==> config.mk <==
export PLATFORM = asap7
export DESIGN_NAME = prog_loader
export DESIGN_NICKNAME = d
export VERILOG_FILES = /design/src/rtl/prog_loader.sv
export SDC_FILE = /design/constraint.sdc
export NUM_CORES = 1
export LEC_CHECK = 0
export ABC_AREA = 0
export BUFFER_PORTS_ARGS = -buffer_cell BUFx2_ASAP7_75t_R
export CAP_MARGIN = 10
export CORE_ASPECT_RATIO = 0.75
export CORE_MARGIN = 2
export CORE_UTILIZATION = 45
export CORNER = TC
export CTS_CLUSTER_DIAMETER = 20
export CTS_CLUSTER_SIZE = 40
export DETAILED_ROUTE_END_ITERATION = 16
export GPL_TIMING_DRIVEN = 1
export MAX_ROUTING_LAYER = M5
export PLACE_DENSITY_LB_ADDON = 0.3
export SYNTH_ARGS = -nofsm -noshare
export SYNTH_HDL_FRONTEND = slang
export SYNTH_SLANG_ARGS = --single-unit
==> constraint.sdc <==
# times in ps, capacitances in fF
create_clock -name clk -period 1020 [get_ports clk]
set_input_delay 51 -clock clk [delete_from_list [all_inputs] [get_ports clk]]
set_output_delay 51 -clock clk [all_outputs]
set_load 3 [all_outputs]
==> src/rtl/prog_loader.sv <==
// prog_loader: loads a little-endian program image from a byte stream into
// instruction memory. It holds the processor in reset while the memory
// contents are being replaced or are known to be incomplete.
module prog_loader #(
    parameter int ADDR_W  = 10,
    parameter int TIMEOUT = 50000
) (
    input  logic              clk,
    input  logic              rst,
    input  logic              start,
    input  logic [7:0]        rx_data,
    input  logic              rx_valid,
    output logic              rx_ready,
    output logic              mem_we,
    output logic [ADDR_W-1:0] mem_addr,
    output logic [31:0]       mem_wdata,
    output logic              cpu_rst,
    output logic              busy,
    output logic              done,
    output logic              err
);

    localparam int TO_W = $clog2(TIMEOUT + 1);
    // Largest legal word count: the whole memory, so addresses never wrap.
    localparam logic [16:0] MAX_N = 17'(2 ** ADDR_W);

    typedef enum logic [2:0] {
        IDLE,
        HDR,
        DATA,
        WRITE,
        DONE,
        ERR
    } state_t;

    state_t            state_reg, state_next;
    logic [1:0]        byte_cnt_reg, byte_cnt_next;
    logic [7:0]        hdr_lo_reg, hdr_lo_next;
    logic [15:0]       n_reg, n_next;
    logic [ADDR_W-1:0] word_idx_reg, word_idx_next;
    logic [31:0]       asm_reg, asm_next;
    logic [TO_W-1:0]   to_cnt_reg, to_cnt_next;

    logic        xfer;
    logic [16:0] n_hdr;
    logic [16:0] idx_plus1;
    logic        last_word;
    logic        timed_out;

    assign xfer      = rx_valid && rx_ready;
    // Header count as it will be once the high byte now on rx_data is taken.
    assign n_hdr     = {1'b0, rx_data, hdr_lo_reg};
    assign idx_plus1 = 17'(word_idx_reg) + 17'd1;
    assign last_word = (idx_plus1 == {1'b0, n_reg});
    // The idle cycle now in progress is the one that reaches TIMEOUT.
    assign timed_out = (to_cnt_reg == TO_W'(TIMEOUT - 1));

    // The write port simply exposes the current word index and assembled
    // word; they only matter while mem_we is high.
    assign mem_addr  = word_idx_reg;
    assign mem_wdata = asm_reg;

    // State and datapath registers.
    always_ff @(posedge clk) begin
        if (rst) begin
            state_reg    <= IDLE;
            byte_cnt_reg <= '0;
            hdr_lo_reg   <= '0;
            n_reg        <= '0;
            word_idx_reg <= '0;
            asm_reg      <= '0;
            to_cnt_reg   <= '0;
        end else begin
            state_reg    <= state_next;
            byte_cnt_reg <= byte_cnt_next;
            hdr_lo_reg   <= hdr_lo_next;
            n_reg        <= n_next;
            word_idx_reg <= word_idx_next;
            asm_reg      <= asm_next;
            to_cnt_reg   <= to_cnt_next;
        end
    end

    // Next-state, datapath updates and state-decoded outputs.
    always_comb begin
        state_next    = state_reg;
        byte_cnt_next = byte_cnt_reg;
        hdr_lo_next   = hdr_lo_reg;
        n_next        = n_reg;
        word_idx_next = word_idx_reg;
        asm_next      = asm_reg;
        to_cnt_next   = to_cnt_reg;
        rx_ready      = 1'b0;
        mem_we        = 1'b0;
        busy          = 1'b0;
        cpu_rst       = 1'b0;
        done          = 1'b0;
        err           = 1'b0;

        case (state_reg)
            IDLE, DONE, ERR: begin
                done    = (state_reg == DONE);
                err     = (state_reg == ERR);
                cpu_rst = (state_reg == ERR);
                if (start) begin
                    state_next    = HDR;
                    byte_cnt_next = '0;
                    word_idx_next = '0;
                    to_cnt_next   = '0;
                end
            end
            HDR: begin
                rx_ready = 1'b1;
                busy     = 1'b1;
                cpu_rst  = 1'b1;
                if (xfer) begin
                    to_cnt_next = '0;
                    if (byte_cnt_reg == 2'd0) begin
                        hdr_lo_next   = rx_data;
                        byte_cnt_next = 2'd1;
                    end else begin
                        n_next        = n_hdr[15:0];
                        byte_cnt_next = 2'd0;
                        if (n_hdr == 17'd0 || n_hdr > MAX_N) begin
                            state_next = ERR;
                        end else begin
                            state_next = DATA;
                        end
                    end
                end else if (timed_out) begin
                    state_next = ERR;
                end else begin
                    to_cnt_next = to_cnt_reg + TO_W'(1);
                end
            end
            DATA: begin
                rx_ready = 1'b1;
                busy     = 1'b1;
                cpu_rst  = 1'b1;
                if (xfer) begin
                    to_cnt_next = '0;
                    // First byte of a word ends up in bits 7:0 after four shifts.
                    asm_next    = {rx_data, asm_reg[31:8]};
                    if (byte_cnt_reg == 2'd3) begin
                        byte_cnt_next = 2'd0;
                        state_next    = WRITE;
                    end else begin
                        byte_cnt_next = byte_cnt_reg + 2'd1;
                    end
                end else if (timed_out) begin
                    state_next = ERR;
                end else begin
                    to_cnt_next = to_cnt_reg + TO_W'(1);
                end
            end
            WRITE: begin
                mem_we  = 1'b1;
                busy    = 1'b1;
                cpu_rst = 1'b1;
                if (last_word) begin
                    state_next = DONE;
                end else begin
                    word_idx_next = word_idx_reg + ADDR_W'(1);
                    state_next    = DATA;
                end
            end
            default: begin
                state_next = IDLE;
            end
        endcase
    end

endmodule

* After elaboration in Yosys (flattened, before gate mapping)
Index checks and enable logic that the tools add are counted. Widths: inputs -> output; s select.
Operators by class: $add $sub $neg 4, magnitude comparators 1, equal/unequal tests 15, mux-type cells 28, bitwise gates (word level) 1, reductions and logical operators 18
Operator list (count):
- $mux 16 | 3
- $pmux 16 s2 | 1
- $mux 3 | 8
- $mux 10 | 2
- $pmux 10 s2 | 1
- $logic_not 17->1 | 1
- $add 16x1->16 const B | 1
- $eq 11x16->1 | 1
- $eq 16x16->1 const B | 1
- $gt 16x11->1 const B | 1
- $reduce_and 3->1 | 5
- $pmux 3 s4 | 1
- $add 10x1->11 const B | 1
- $add 10x1->10 const B | 1
- $ne 3x3->1 const B | 3
- $mux 2 | 4
- $ne 2x2->1 const B | 4
- $eq 3x2->1 const B | 2
- $eq 3x3->1 const B | 2
- $mux 1 | 6
- $pmux 2 s3 | 1
- $reduce_or 3->1 | 2
- $reduce_and 4->1 | 1
- $reduce_bool 2->1 | 2
- other kinds (12) | 12
Storage, ports and cells: bits in registers 87, input port bits 12, output and inout bits 48, logic and storage cells 74

* Depth between registers and ports, before layout
Gate-level depths: netlist of run 1.
depth in word-level cells 6, mapped depth 10, gate-level depth less buffers 7

* Least setup slack after synthesis of run 1
No wires, ideal clock.
path type reg2reg, start reg word_idx_reg[3], in the netlist mem_addr[3], end reg word_idx_reg[2], in the netlist mem_addr[2], setup time 21.5 ps, arrival 389.3 ps, data required time 998.5 ps, slack 609.2 ps, cell stages (with the launch flop) 10, buffers on the path 2, clock period less this slack 410.8 ps, cell sequence DFFHQNx1 OR5x1 BUFx3 OR5x1 XNOR2x1 OR5x1 OA21x2 BUFx6f OR4x1 NAND3x1
On the way: word-level cells in the longest chain between the ends 4
Ends and longest elaborated chain:
- start: declaration | RTL line 40 | logic [ADDR_W-1:0] word_idx_reg, word_idx_next;
- start signal: assignment | RTL line 78 | word_idx_reg <= word_idx_next;
- $add 10x1->11 | RTL line 53 | assign idx_plus1 = 17'(word_idx_reg) + 17'd1;
- $eq 11x16->1 | RTL line 54 | assign last_word = (idx_plus1 == {1'b0, n_reg});
- $ne 2x2->1 (no source line)
- $reduce_and 3->1 (no source line)
No other way between the ends. A chain may end at the register's enable or synchronous reset.

* Worst setup path in the final report of run 1
Same ends and word-level chain as after synthesis.

==> results of run 1 <==
-- cell usage after synthesis --
| cell type | count |
|---|---|
| AND5x1_ASAP7_75t_R | 2 |
| OR2x2_ASAP7_75t_R | 13 |
| AO211x2_ASAP7_75t_R | 1 |
| NOR3x1_ASAP7_75t_R | 3 |
| BUFx2_ASAP7_75t_R | 34 |
| NAND2x1_ASAP7_75t_R | 47 |
| DFFHQNx1_ASAP7_75t_R | 87 |
| OR3x1_ASAP7_75t_R | 19 |
| AO221x1_ASAP7_75t_R | 2 |
| INVx1_ASAP7_75t_R | 70 |
| XOR2x2_ASAP7_75t_R | 10 |
| AND3x1_ASAP7_75t_R | 27 |
| OAI22x1_ASAP7_75t_R | 4 |
| OA21x2_ASAP7_75t_R | 10 |
| NOR2x1_ASAP7_75t_R | 10 |
| AOI21x1_ASAP7_75t_R | 7 |
| NAND3x1_ASAP7_75t_R | 2 |
| AO32x1_ASAP7_75t_R | 4 |
| XNOR2x1_ASAP7_75t_R | 1 |
| XNOR2x2_ASAP7_75t_R | 9 |
| AO21x1_ASAP7_75t_R | 30 |
| OAI21x1_ASAP7_75t_R | 14 |
| AND4x1_ASAP7_75t_R | 9 |
| OA31x2_ASAP7_75t_R | 2 |
| OA211x2_ASAP7_75t_R | 62 |
| OR4x1_ASAP7_75t_R | 9 |
| OR5x1_ASAP7_75t_R | 7 |
| BUFx6f_ASAP7_75t_R | 2 |
| BUFx3_ASAP7_75t_R | 1 |
| AOI211x1_ASAP7_75t_R | 2 |
| AND2x2_ASAP7_75t_R | 10 |
-- worst max path at each step --
stage,to
after CTS,mem_addr[2]
after global routing,mem_addr[2]
after floorplan,mem_addr[2]
after global placement,mem_addr[2]
final,mem_addr[2]
after detailed placement,mem_addr[2]
-- worst max-delay path, stage by stage, from the launching register on --
cell and delay, ps:
DFFHQNx1_ASAP7_75t_R 77, OR5x1_ASAP7_75t_R 82, OR5x1_ASAP7_75t_R 65, XNOR2x1_ASAP7_75t_R 26, OR5x1_ASAP7_75t_R 54, OA21x2_ASAP7_75t_R 59
OR4x1_ASAP7_75t_R 52, NAND3x1_ASAP7_75t_R 18
-- routing by layer --
metal	share of wire, %	GRT usage, %
M6	0	-
M4	9.7	2.55
M5	3.6	1.65
M2	41	13.6
M7	0	-
M3	45	10.8
-- final cells by class --
type	instances	area (um2)
Timing Repair Buffer	60	4.39
Clock buffer	13	1.60
Multi-Input combinational cell	316	33.6
Tap cell	74	2.16
Fill cell	745	66.8
Clock inverter	3	0.583
Inverter	70	3.06
Sequential cell	87	25.4
-- where the power goes --
part           switching (mW)  internal [mW]
logic                  0.0718         0.0600
clock network          0.0368         0.0315
registers              0.0144          0.127
total                   0.123          0.219
-- per-stage QoR --
stage                     instances  util (%)  worst slack, ps  hold WS [ps]  area [um2]
after floorplan                 510         -              609          56.8        64.9
after global placement          607      49.9              579          59.3        68.6
after detailed placement        607      49.9              573          60.9        68.6
after CTS                       623      51.5              571          10.2        70.8
after global routing            623      51.5              556          9.32        70.8
final                           623      51.5              565          10.3        70.8
-- layout by cell type, fill, tap and decap left out, types with 9 or more instances in the layout --
cell type,count
DFFHQNx1_ASAP7_75t_R,87
INVx1_ASAP7_75t_R,70
OA211x2_ASAP7_75t_R,62
BUFx2_ASAP7_75t_R,60
NAND2x1_ASAP7_75t_R,47
AO21x1_ASAP7_75t_R,30
AND3x1_ASAP7_75t_R,27
OR3x1_ASAP7_75t_R,19
OAI21x1_ASAP7_75t_R,14
OR2x2_ASAP7_75t_R,13
OA21x2_ASAP7_75t_R,10
XOR2x2_ASAP7_75t_R,10
AND2x2_ASAP7_75t_R,10
NOR2x1_ASAP7_75t_R,10
AND4x1_ASAP7_75t_R,9
OR4x1_ASAP7_75t_R,9
XNOR2x2_ASAP7_75t_R,9
BUFx4_ASAP7_75t_R,9
-- logic make-up (layout without fill, tap and decap cells) --
family | after synthesis | in the layout
AOI/OAI and AO/OA | 138 | 138
DFF | 87 | 87
xor gates and xnor gates | 20 | 20
and+or+nand+nor | 158 | 158
buffers and inverters | 107 | 146
==> out/summary.txt, run 1 <==
CTS
-------------------------------------------------------------------------------------
Count of buffers added by post-CTS timing repair for setup .............            0
Root buf cell .......................................................... BUFx4_ASAP7_75t_R
Maximum number of buffers from clock root to sink ......................            2
Num CTS Buffers ........................................................            9
H-tree depth reported by CTS ...........................................            3
Clock tree from TritonCTS ..............................................         done
Sinks on Clock Net .....................................................           87
Number of resized instances in the post-cts repair step ................            0
Register clock-pin slew on the reported worst setup and hold paths .....        28 ps
Clock latency of the later-clocked register in the worst-skew pair .....        65 ps
Hold-fix buffer count after cts ........................................            0

STA
-------------------------------------------------------------------------------------
Pin slew with the least headroom to its limit ..........................       261 ps
Final TNS setup ........................................................         0 ps
Ratio of final minimum period to clock period ..........................        44.6%
Endpoints failing setup ................................................            0
Final Hold Fails .......................................................            0
Unrepaired setup endpoints after global routing ........................        false
Fmax ...................................................................     2200 MHz
Max-Slew Margin vs Limit ...............................................        18.4%
Post-Route Skew ........................................................      4.69 ps
Final worst path period need ...........................................       455 ps
Number of max-slew violations in the final report ......................            0

DIE
-------------------------------------------------------------------------------------
Floorplan Core Area ....................................................      138 um2
Number of primary I/O pins .............................................           60
Number of placement rows ...............................................           37
Die span in x ..........................................................      17.9 um
Die Outline Area .......................................................      257 um2
Starting Density .......................................................        47.2%
Chip Height ............................................................      14.4 um

DETAILED ROUTING
-------------------------------------------------------------------------------------
DRC ....................................................................            0
WL M3 ..................................................................       560 um
Length of routed M4 wiring .............................................       120 um
Count of routing violations after the opening detailed-route iteration .          130
Count of vias placed by the detailed router ............................         4547
Residual antenna-violating net count after detailed routing ............            0
Total Routed Length ....................................................      1240 um
Vias per cell ..........................................................         7.30
Average detailed-routed wire length per instance .......................      1.99 um
Pre-antenna DRT Iters ..................................................            4
DRT M2 WL ..............................................................       512 um

SYNTHESIS
-------------------------------------------------------------------------------------
Net Count, Synth .......................................................          522
Largest family of logic cells by synthesized area ...................... compound AO/OA/AOI/OAI gates
Yosys top cell area share ..............................................        39.1%
Cell types with the largest area share after synthesis ................. DFFHQNx1_ASAP7_75t_R, OA211x2_ASAP7_75t_R, NAND2x1_ASAP7_75t_R
Post-synthesis cell type with the largest combined area ................ DFFHQNx1_ASAP7_75t_R
Adder and majority gate portion of the synthesized area ................           0%
Synthesized area per cell ..............................................    0.127 um2
Distinct cell type count of the synthesized netlist ....................           31
Mapped cell area .......................................................     64.9 um2
Simple-gate share of the synthesized area ..............................        22.7%
Number of synthesis warnings ...........................................            1
Cells after synthesis ..................................................          510
Number of flip-flops and latches in the synthesized netlist ............           87
Sequential fraction of the synthesis area ..............................        39.1%
Post-synthesis share of cell area spent on xor and xnor gates ..........        4.96%
Compound-cell area share of the yosys netlist ..........................        24.2%

GRT
-------------------------------------------------------------------------------------
GRT Total Usage ........................................................        7.62%
Via count of the first global-routing pass .............................         4172
Maximum number of pins on one net before global-route repair ...........           70
Global-route wire length before repair .................................      2020 um
GRT overflow ...........................................................            0

WORST SETUP PATH
-------------------------------------------------------------------------------------
Number of cell instances on the worst register-to-register path ........            7
Critical Path Source ...................................................  mem_addr[3]
Crit Reg-Reg Endpoint ..................................................  mem_addr[2]
Max Fanout on Critical Path ............................................           21
Worst reg2reg path startpoint ..........................................  mem_addr[3]
Worst reg-to-reg setup slack ...........................................       565 ps
Critical path class ....................................................   reg -> reg
Required arrival time at the worst endpoint ............................      1071 ps
Category of the worst setup path launch point ..........................     register
Crit. End Element ......................................................     register
Arrival time worst endpoint ............................................       506 ps

MIN PATH
-------------------------------------------------------------------------------------
Class of the worst hold path ...........................................    in -> reg
Worst Hold Path Cells ..................................................            2
Startpoint of the most critical hold path ..............................          rst
Terminating pin of the worst hold path .................................  mem_addr[3]

PLACE
-------------------------------------------------------------------------------------
Port Buffer Count ......................................................           59
Final HPWL from detailed placement .....................................       909 um
Final Wtd Congestion ...................................................        0.619

FINAL LAYOUT
-------------------------------------------------------------------------------------
Fraction of final layout cells with drive strength greater than 1 ......        35.2%
Synthesis-to-layout area growth ........................................        9.05%
Flip-flop count of the largest register after layout ...................           32
Net count of the finished layout .......................................          556
Total inserted antenna cells ...........................................            0

FLOW RUN
-------------------------------------------------------------------------------------
Number of max-capacitance violations reported ..........................            0

POWER AND IR DROP
-------------------------------------------------------------------------------------
Ratio of total power to cell area ......................................  4830 nW/um2
Leakage dissipation ....................................................      67.9 nW
Sum of internal, switching and leakage power ...........................     0.342 mW
Peak VDD IR ............................................................    0.00127 V

STATUS
-------------------------------------------------------------------------------------
Run status .............................................................    completed

Power figures use the tool's default switching activity.
==> inputs of run 2 (changes only) <==
--- a/config.mk
+++ b/config.mk
@@ -5,7 +5,7 @@
 export SDC_FILE = /design/constraint.sdc
 export NUM_CORES = 1
 export LEC_CHECK = 0
-export ABC_AREA = 0
+export ABC_AREA = 1
 export BUFFER_PORTS_ARGS = -buffer_cell BUFx2_ASAP7_75t_R
 export CAP_MARGIN = 10
 export CORE_ASPECT_RATIO = 0.75
==> constraint.sdc (replaced) <==
# times in ps, capacitances in fF
create_clock -name clk -period 460 [get_ports clk]
set_input_delay 23 -clock clk [delete_from_list [all_inputs] [get_ports clk]]
set_output_delay 23 -clock clk [all_outputs]
set_load 3 [all_outputs]
==> run 2 against run 1 <==
Net effect: setup slack lost 490 ps; core utilization increased by 0.31 points; die area grew 6.3%; highest routed layer unchanged; via count rose by 5.0%; critical endpoint is now to_cnt_reg[7]; routed wire length increased by 4.1%; flip-flop and latch count is the same; global-route usage down 0.085 points; register-to-register slack worse by 490 ps; clock power grew 110%; critical path type unchanged; largest cell class unchanged; first-iteration DRC count shrank 23%; final area increased by 11%.
==> out/summary.txt, run 2 <==
POWER AND IR DROP
-------------------------------------------------------------------------------------
Ratio of total power to cell area ......................................  9990 nW/um2   +110%
Peak VDD IR ............................................................    0.00353 V   +180%
Leakage dissipation ....................................................      73.4 nW   +8.1%

SYNTHESIS
-------------------------------------------------------------------------------------
Cells after synthesis ..................................................          578   +13%
Cell types with the largest area share after synthesis ................. DFFHQNx1_ASAP7_75t_R, NAND2x1_ASAP7_75t_R, OA211x2_ASAP7_75t_R
Number of synthesis warnings ...........................................            1   unchanged
Yosys top cell area share ..............................................        36.0%   -3.0 points
Distinct cell type count of the synthesized netlist ....................           30   -3.2%
Fraction of registers with async set/reset .............................           0%   unchanged
Most frequent cell after synthesis ..................................... INVx1_ASAP7_75t_R
Net Count, Synth .......................................................          590   +13%
Sequential fraction of the synthesis area ..............................        36.0%   -3.0 points
Mapped cell area .......................................................     70.4 um2   +8.4%
Synthesized area per cell ..............................................    0.122 um2   -4.3%
Post-synthesis cell type with the largest combined area ................ DFFHQNx1_ASAP7_75t_R
Number of flip-flops and latches in the synthesized netlist ............           87   unchanged
Most common flop cell mapped by yosys .................................. DFFHQNx1_ASAP7_75t_R
Commonest cells in the synthesized netlist ............................. INVx1_ASAP7_75t_R, DFFHQNx1_ASAP7_75t_R, NAND2x1_ASAP7_75t_R

CTS
-------------------------------------------------------------------------------------
Register clock-pin slew on the reported worst setup and hold paths .....        26 ps   about the same
Root buf cell .......................................................... BUFx4_ASAP7_75t_R
Count of buffers added by post-CTS timing repair for setup .............            0   unchanged
Sinks on Clock Net .....................................................           87   unchanged
Num CTS Buffers ........................................................            9   unchanged
H-tree depth reported by CTS ...........................................            3   unchanged
Clock tree from TritonCTS ..............................................         done
Clock latency of the later-clocked register in the worst-skew pair .....        65 ps   about the same
Maximum number of buffers from clock root to sink ......................            2   unchanged

GRT
-------------------------------------------------------------------------------------
GRT overflow ...........................................................            0   unchanged
Maximum number of pins on one net before global-route repair ...........           57   -19%
Via count of the first global-routing pass .............................         4422   +6.0%
GRT Total Usage ........................................................        7.54%   -0.085 points
Global-route wire length before repair .................................      2120 um   +4.8%

DIE
-------------------------------------------------------------------------------------
Die Outline Area .......................................................      273 um2   +6.3%
Floorplan Core Area ....................................................      151 um2   +10%
Chip Height ............................................................      14.8 um   +3.0%
Number of primary I/O pins .............................................           60   unchanged
Starting Density .......................................................        46.5%   -0.66 points
Die span in x ..........................................................      18.4 um   +3.2%
Number of placement rows ...............................................           39   +5.4%

WORST SETUP PATH
-------------------------------------------------------------------------------------
Crit. End Element ......................................................     register
Required arrival time at the worst endpoint ............................       523 ps   -548 ps
Category of the worst setup path launch point ..........................     register
Critical path class ....................................................   reg -> reg
CP top delay family .................................................... simple AND/OR/NAND/NOR gates
Arrival time worst endpoint ............................................       448 ps   -58 ps
Critical path buffers and inverters ....................................            1   +1
Critical path depth ....................................................            8   +1
Critical Path Source ................................................... to_cnt_reg[0]
Worst reg2reg path startpoint .......................................... to_cnt_reg[0]
Cells along the critical path .......................................... NOR2x1, AND3x1, AND5x1, NAND2x1, OA21x2, INVx1, OA21x2, NOR2x1
Crit path max-delay cell type .......................................... DFFHQNx1_ASAP7_75t_R
Delay of the slowest cell on the worst path ............................        67 ps   -15 ps
Number of cell instances on the worst register-to-register path ........            8   +1
Max Fanout on Critical Path ............................................           22   +4.8%
Crit Reg-Reg Endpoint .................................................. to_cnt_reg[7]
Setup crit end ......................................................... to_cnt_reg[7]
Worst reg-to-reg setup slack ...........................................        75 ps   -490 ps

STATUS
-------------------------------------------------------------------------------------
Run status .............................................................    completed

FLOW RUN
-------------------------------------------------------------------------------------
Number of max-capacitance violations reported ..........................            0   unchanged

PLACE
-------------------------------------------------------------------------------------
Final Wtd Congestion ...................................................        0.599   -3.1%
Placement Cell Area ....................................................     75.7 um2   +10%
Port Buffer Count ......................................................           59   unchanged
Final HPWL from detailed placement .....................................       997 um   +9.7%

MIN PATH
-------------------------------------------------------------------------------------
Startpoint of the most critical hold path ..............................   rx_data[0]
Class of the worst hold path ...........................................    in -> reg
Worst Hold Path Cells ..................................................            3   +1

DETAILED ROUTING
-------------------------------------------------------------------------------------
Average detailed-routed wire length per instance .......................      1.79 um   -10%
Residual antenna-violating net count after detailed routing ............            0   unchanged
Pre-antenna DRT Iters ..................................................            4   unchanged
Count of vias placed by the detailed router ............................         4775   +5.0%
Total Routed Length ....................................................      1290 um   +4.1%
Vias per cell ..........................................................         6.61   -9.4%
DRC ....................................................................            0   unchanged
Count of routing violations after the opening detailed-route iteration .          100   -23%

STA
-------------------------------------------------------------------------------------
Unrepaired setup endpoints after global routing ........................        false
Ratio of final minimum period to clock period ..........................        83.7%   +39 points
Number of max-slew violations in the final report ......................            0   unchanged
Final Hold Fails .......................................................            0   unchanged
Final worst path period need ...........................................       385 ps   -69.9 ps
Final TNS setup ........................................................         0 ps   unchanged
Endpoints failing setup ................................................            0   unchanged
Pin slew with the least headroom to its limit ..........................       161 ps   -100 ps
Post-Route Skew ........................................................      4.70 ps   +0.0101 ps
Fmax ...................................................................     2600 MHz   +18%
Max-Slew Margin vs Limit ...............................................        49.8%   +31 points

FINAL LAYOUT
-------------------------------------------------------------------------------------
Total inserted antenna cells ...........................................            0   unchanged
Fraction of final layout cells with drive strength greater than 1 ......        32.3%   -2.9 points
Net count of the finished layout .......................................          651   +17%
Commonest cells after routing, fill and taps aside ..................... INVx1_ASAP7_75t_R, DFFHQNx1_ASAP7_75t_R, BUFx2_ASAP7_75t_R, NAND2x1_ASAP7_75t_R, OA211x2_ASAP7_75t_R
Leading cell type in the layout, fill and taps excluded ................ INVx1_ASAP7_75t_R
Post-route cell area ...................................................     78.3 um2   +11%
Synthesis-to-layout area growth ........................................        11.2%
Fill cell instance count of the final layout ...........................          818   +9.8%
Flip-flop count of the largest register after layout ...................           32   unchanged

-- run 2: area by class of cell --
cell class | count | area (um2) | area share, %
Clock buffer | 13 | 1.56 | 1.99
Clock inverter | 3 | 0.262 | 0.335
Inverter | 114 | 5.07 | 6.48
Multi-Input combinational cell | 353 | 38.2 | 48.8
Sequential cell | 87 | 25.4 | 32.4
Tap cell | 78 | 2.27 | 2.91
Timing Repair Buffer | 74 | 5.58 | 7.13
-- run 2: cell families (layout without fill, tap and decap cells) --
family / count (synthesis) / after routing / synth area share, %
buf+inv: 138 / 204 / 9.72
xor+xnor: 15 / 15 / 3.44
simple gates: 189 / 189 / 27.3
compound gates: 149 / 149 / 23.5
flops: 87 / 87 / 36.0
-- run 2: worst register-to-register path, stage delays in order, from the launching register on --
cell                  delay (ps)
DFFHQNx1_ASAP7_75t_R          67
NOR2x1_ASAP7_75t_R            29
AND3x1_ASAP7_75t_R            43
AND5x1_ASAP7_75t_R            47
NAND2x1_ASAP7_75t_R           17
OA21x2_ASAP7_75t_R            62
INVx1_ASAP7_75t_R             69
OA21x2_ASAP7_75t_R            40
NOR2x1_ASAP7_75t_R            10
-- run 2: through the flow --
stage               instances  power (mW)  hold WS (ps)  util [%]  worst slack (ps)
floorplan                 578       0.596          33.8         -               115
global placement          696       0.646          56.1      50.1              85.3
detailed placement        696       0.648          56.0      50.1              75.1
CTS                       720       0.786         0.138      51.7              74.6
global route              722       0.811        0.0580      51.8              54.4
finish                    722       0.782          3.30      51.8              74.9
-- run 2: power by group --
part / total (mW) / leakage [nW] / switching [mW] / internal (mW)
registers: 0.315 / 19.2 / 0.0282 / 0.287
clock network: 0.143 / 2.27 / 0.0780 / 0.0646
logic: 0.324 / 51.9 / 0.197 / 0.127
total: 0.782 / 73.4 / 0.303 / 0.479
-- run 2: worst min path at each step --
stage | endpoint | slack, ps
3_5_place_dp | hdr_lo_reg[6] | 56
2_1_floorplan | hdr_lo_reg[0] | 34
5_1_grt | hdr_lo_reg[0] | 0.06
6_report | hdr_lo_reg[0] | 3
4_1_cts | hdr_lo_reg[6] | 0.1
3_3_place_gp | hdr_lo_reg[6] | 56
-- run 2: metal layers --
metal	global-route usage (%)	vias to the layer above	wire length, um
M3	10.6	230	583
M7	-	-	0
M4	2.11	59	104
M2	13.9	2498	554
M6	-	0	0
M5	1.80	0	47
M1	-	1988	-
-- run 2: what timing repair did --
action / CTS / global route
resized for setup: 0 / 0
endpoints found under the hold margin: 13 / 2
hold buffers: 8 / 2
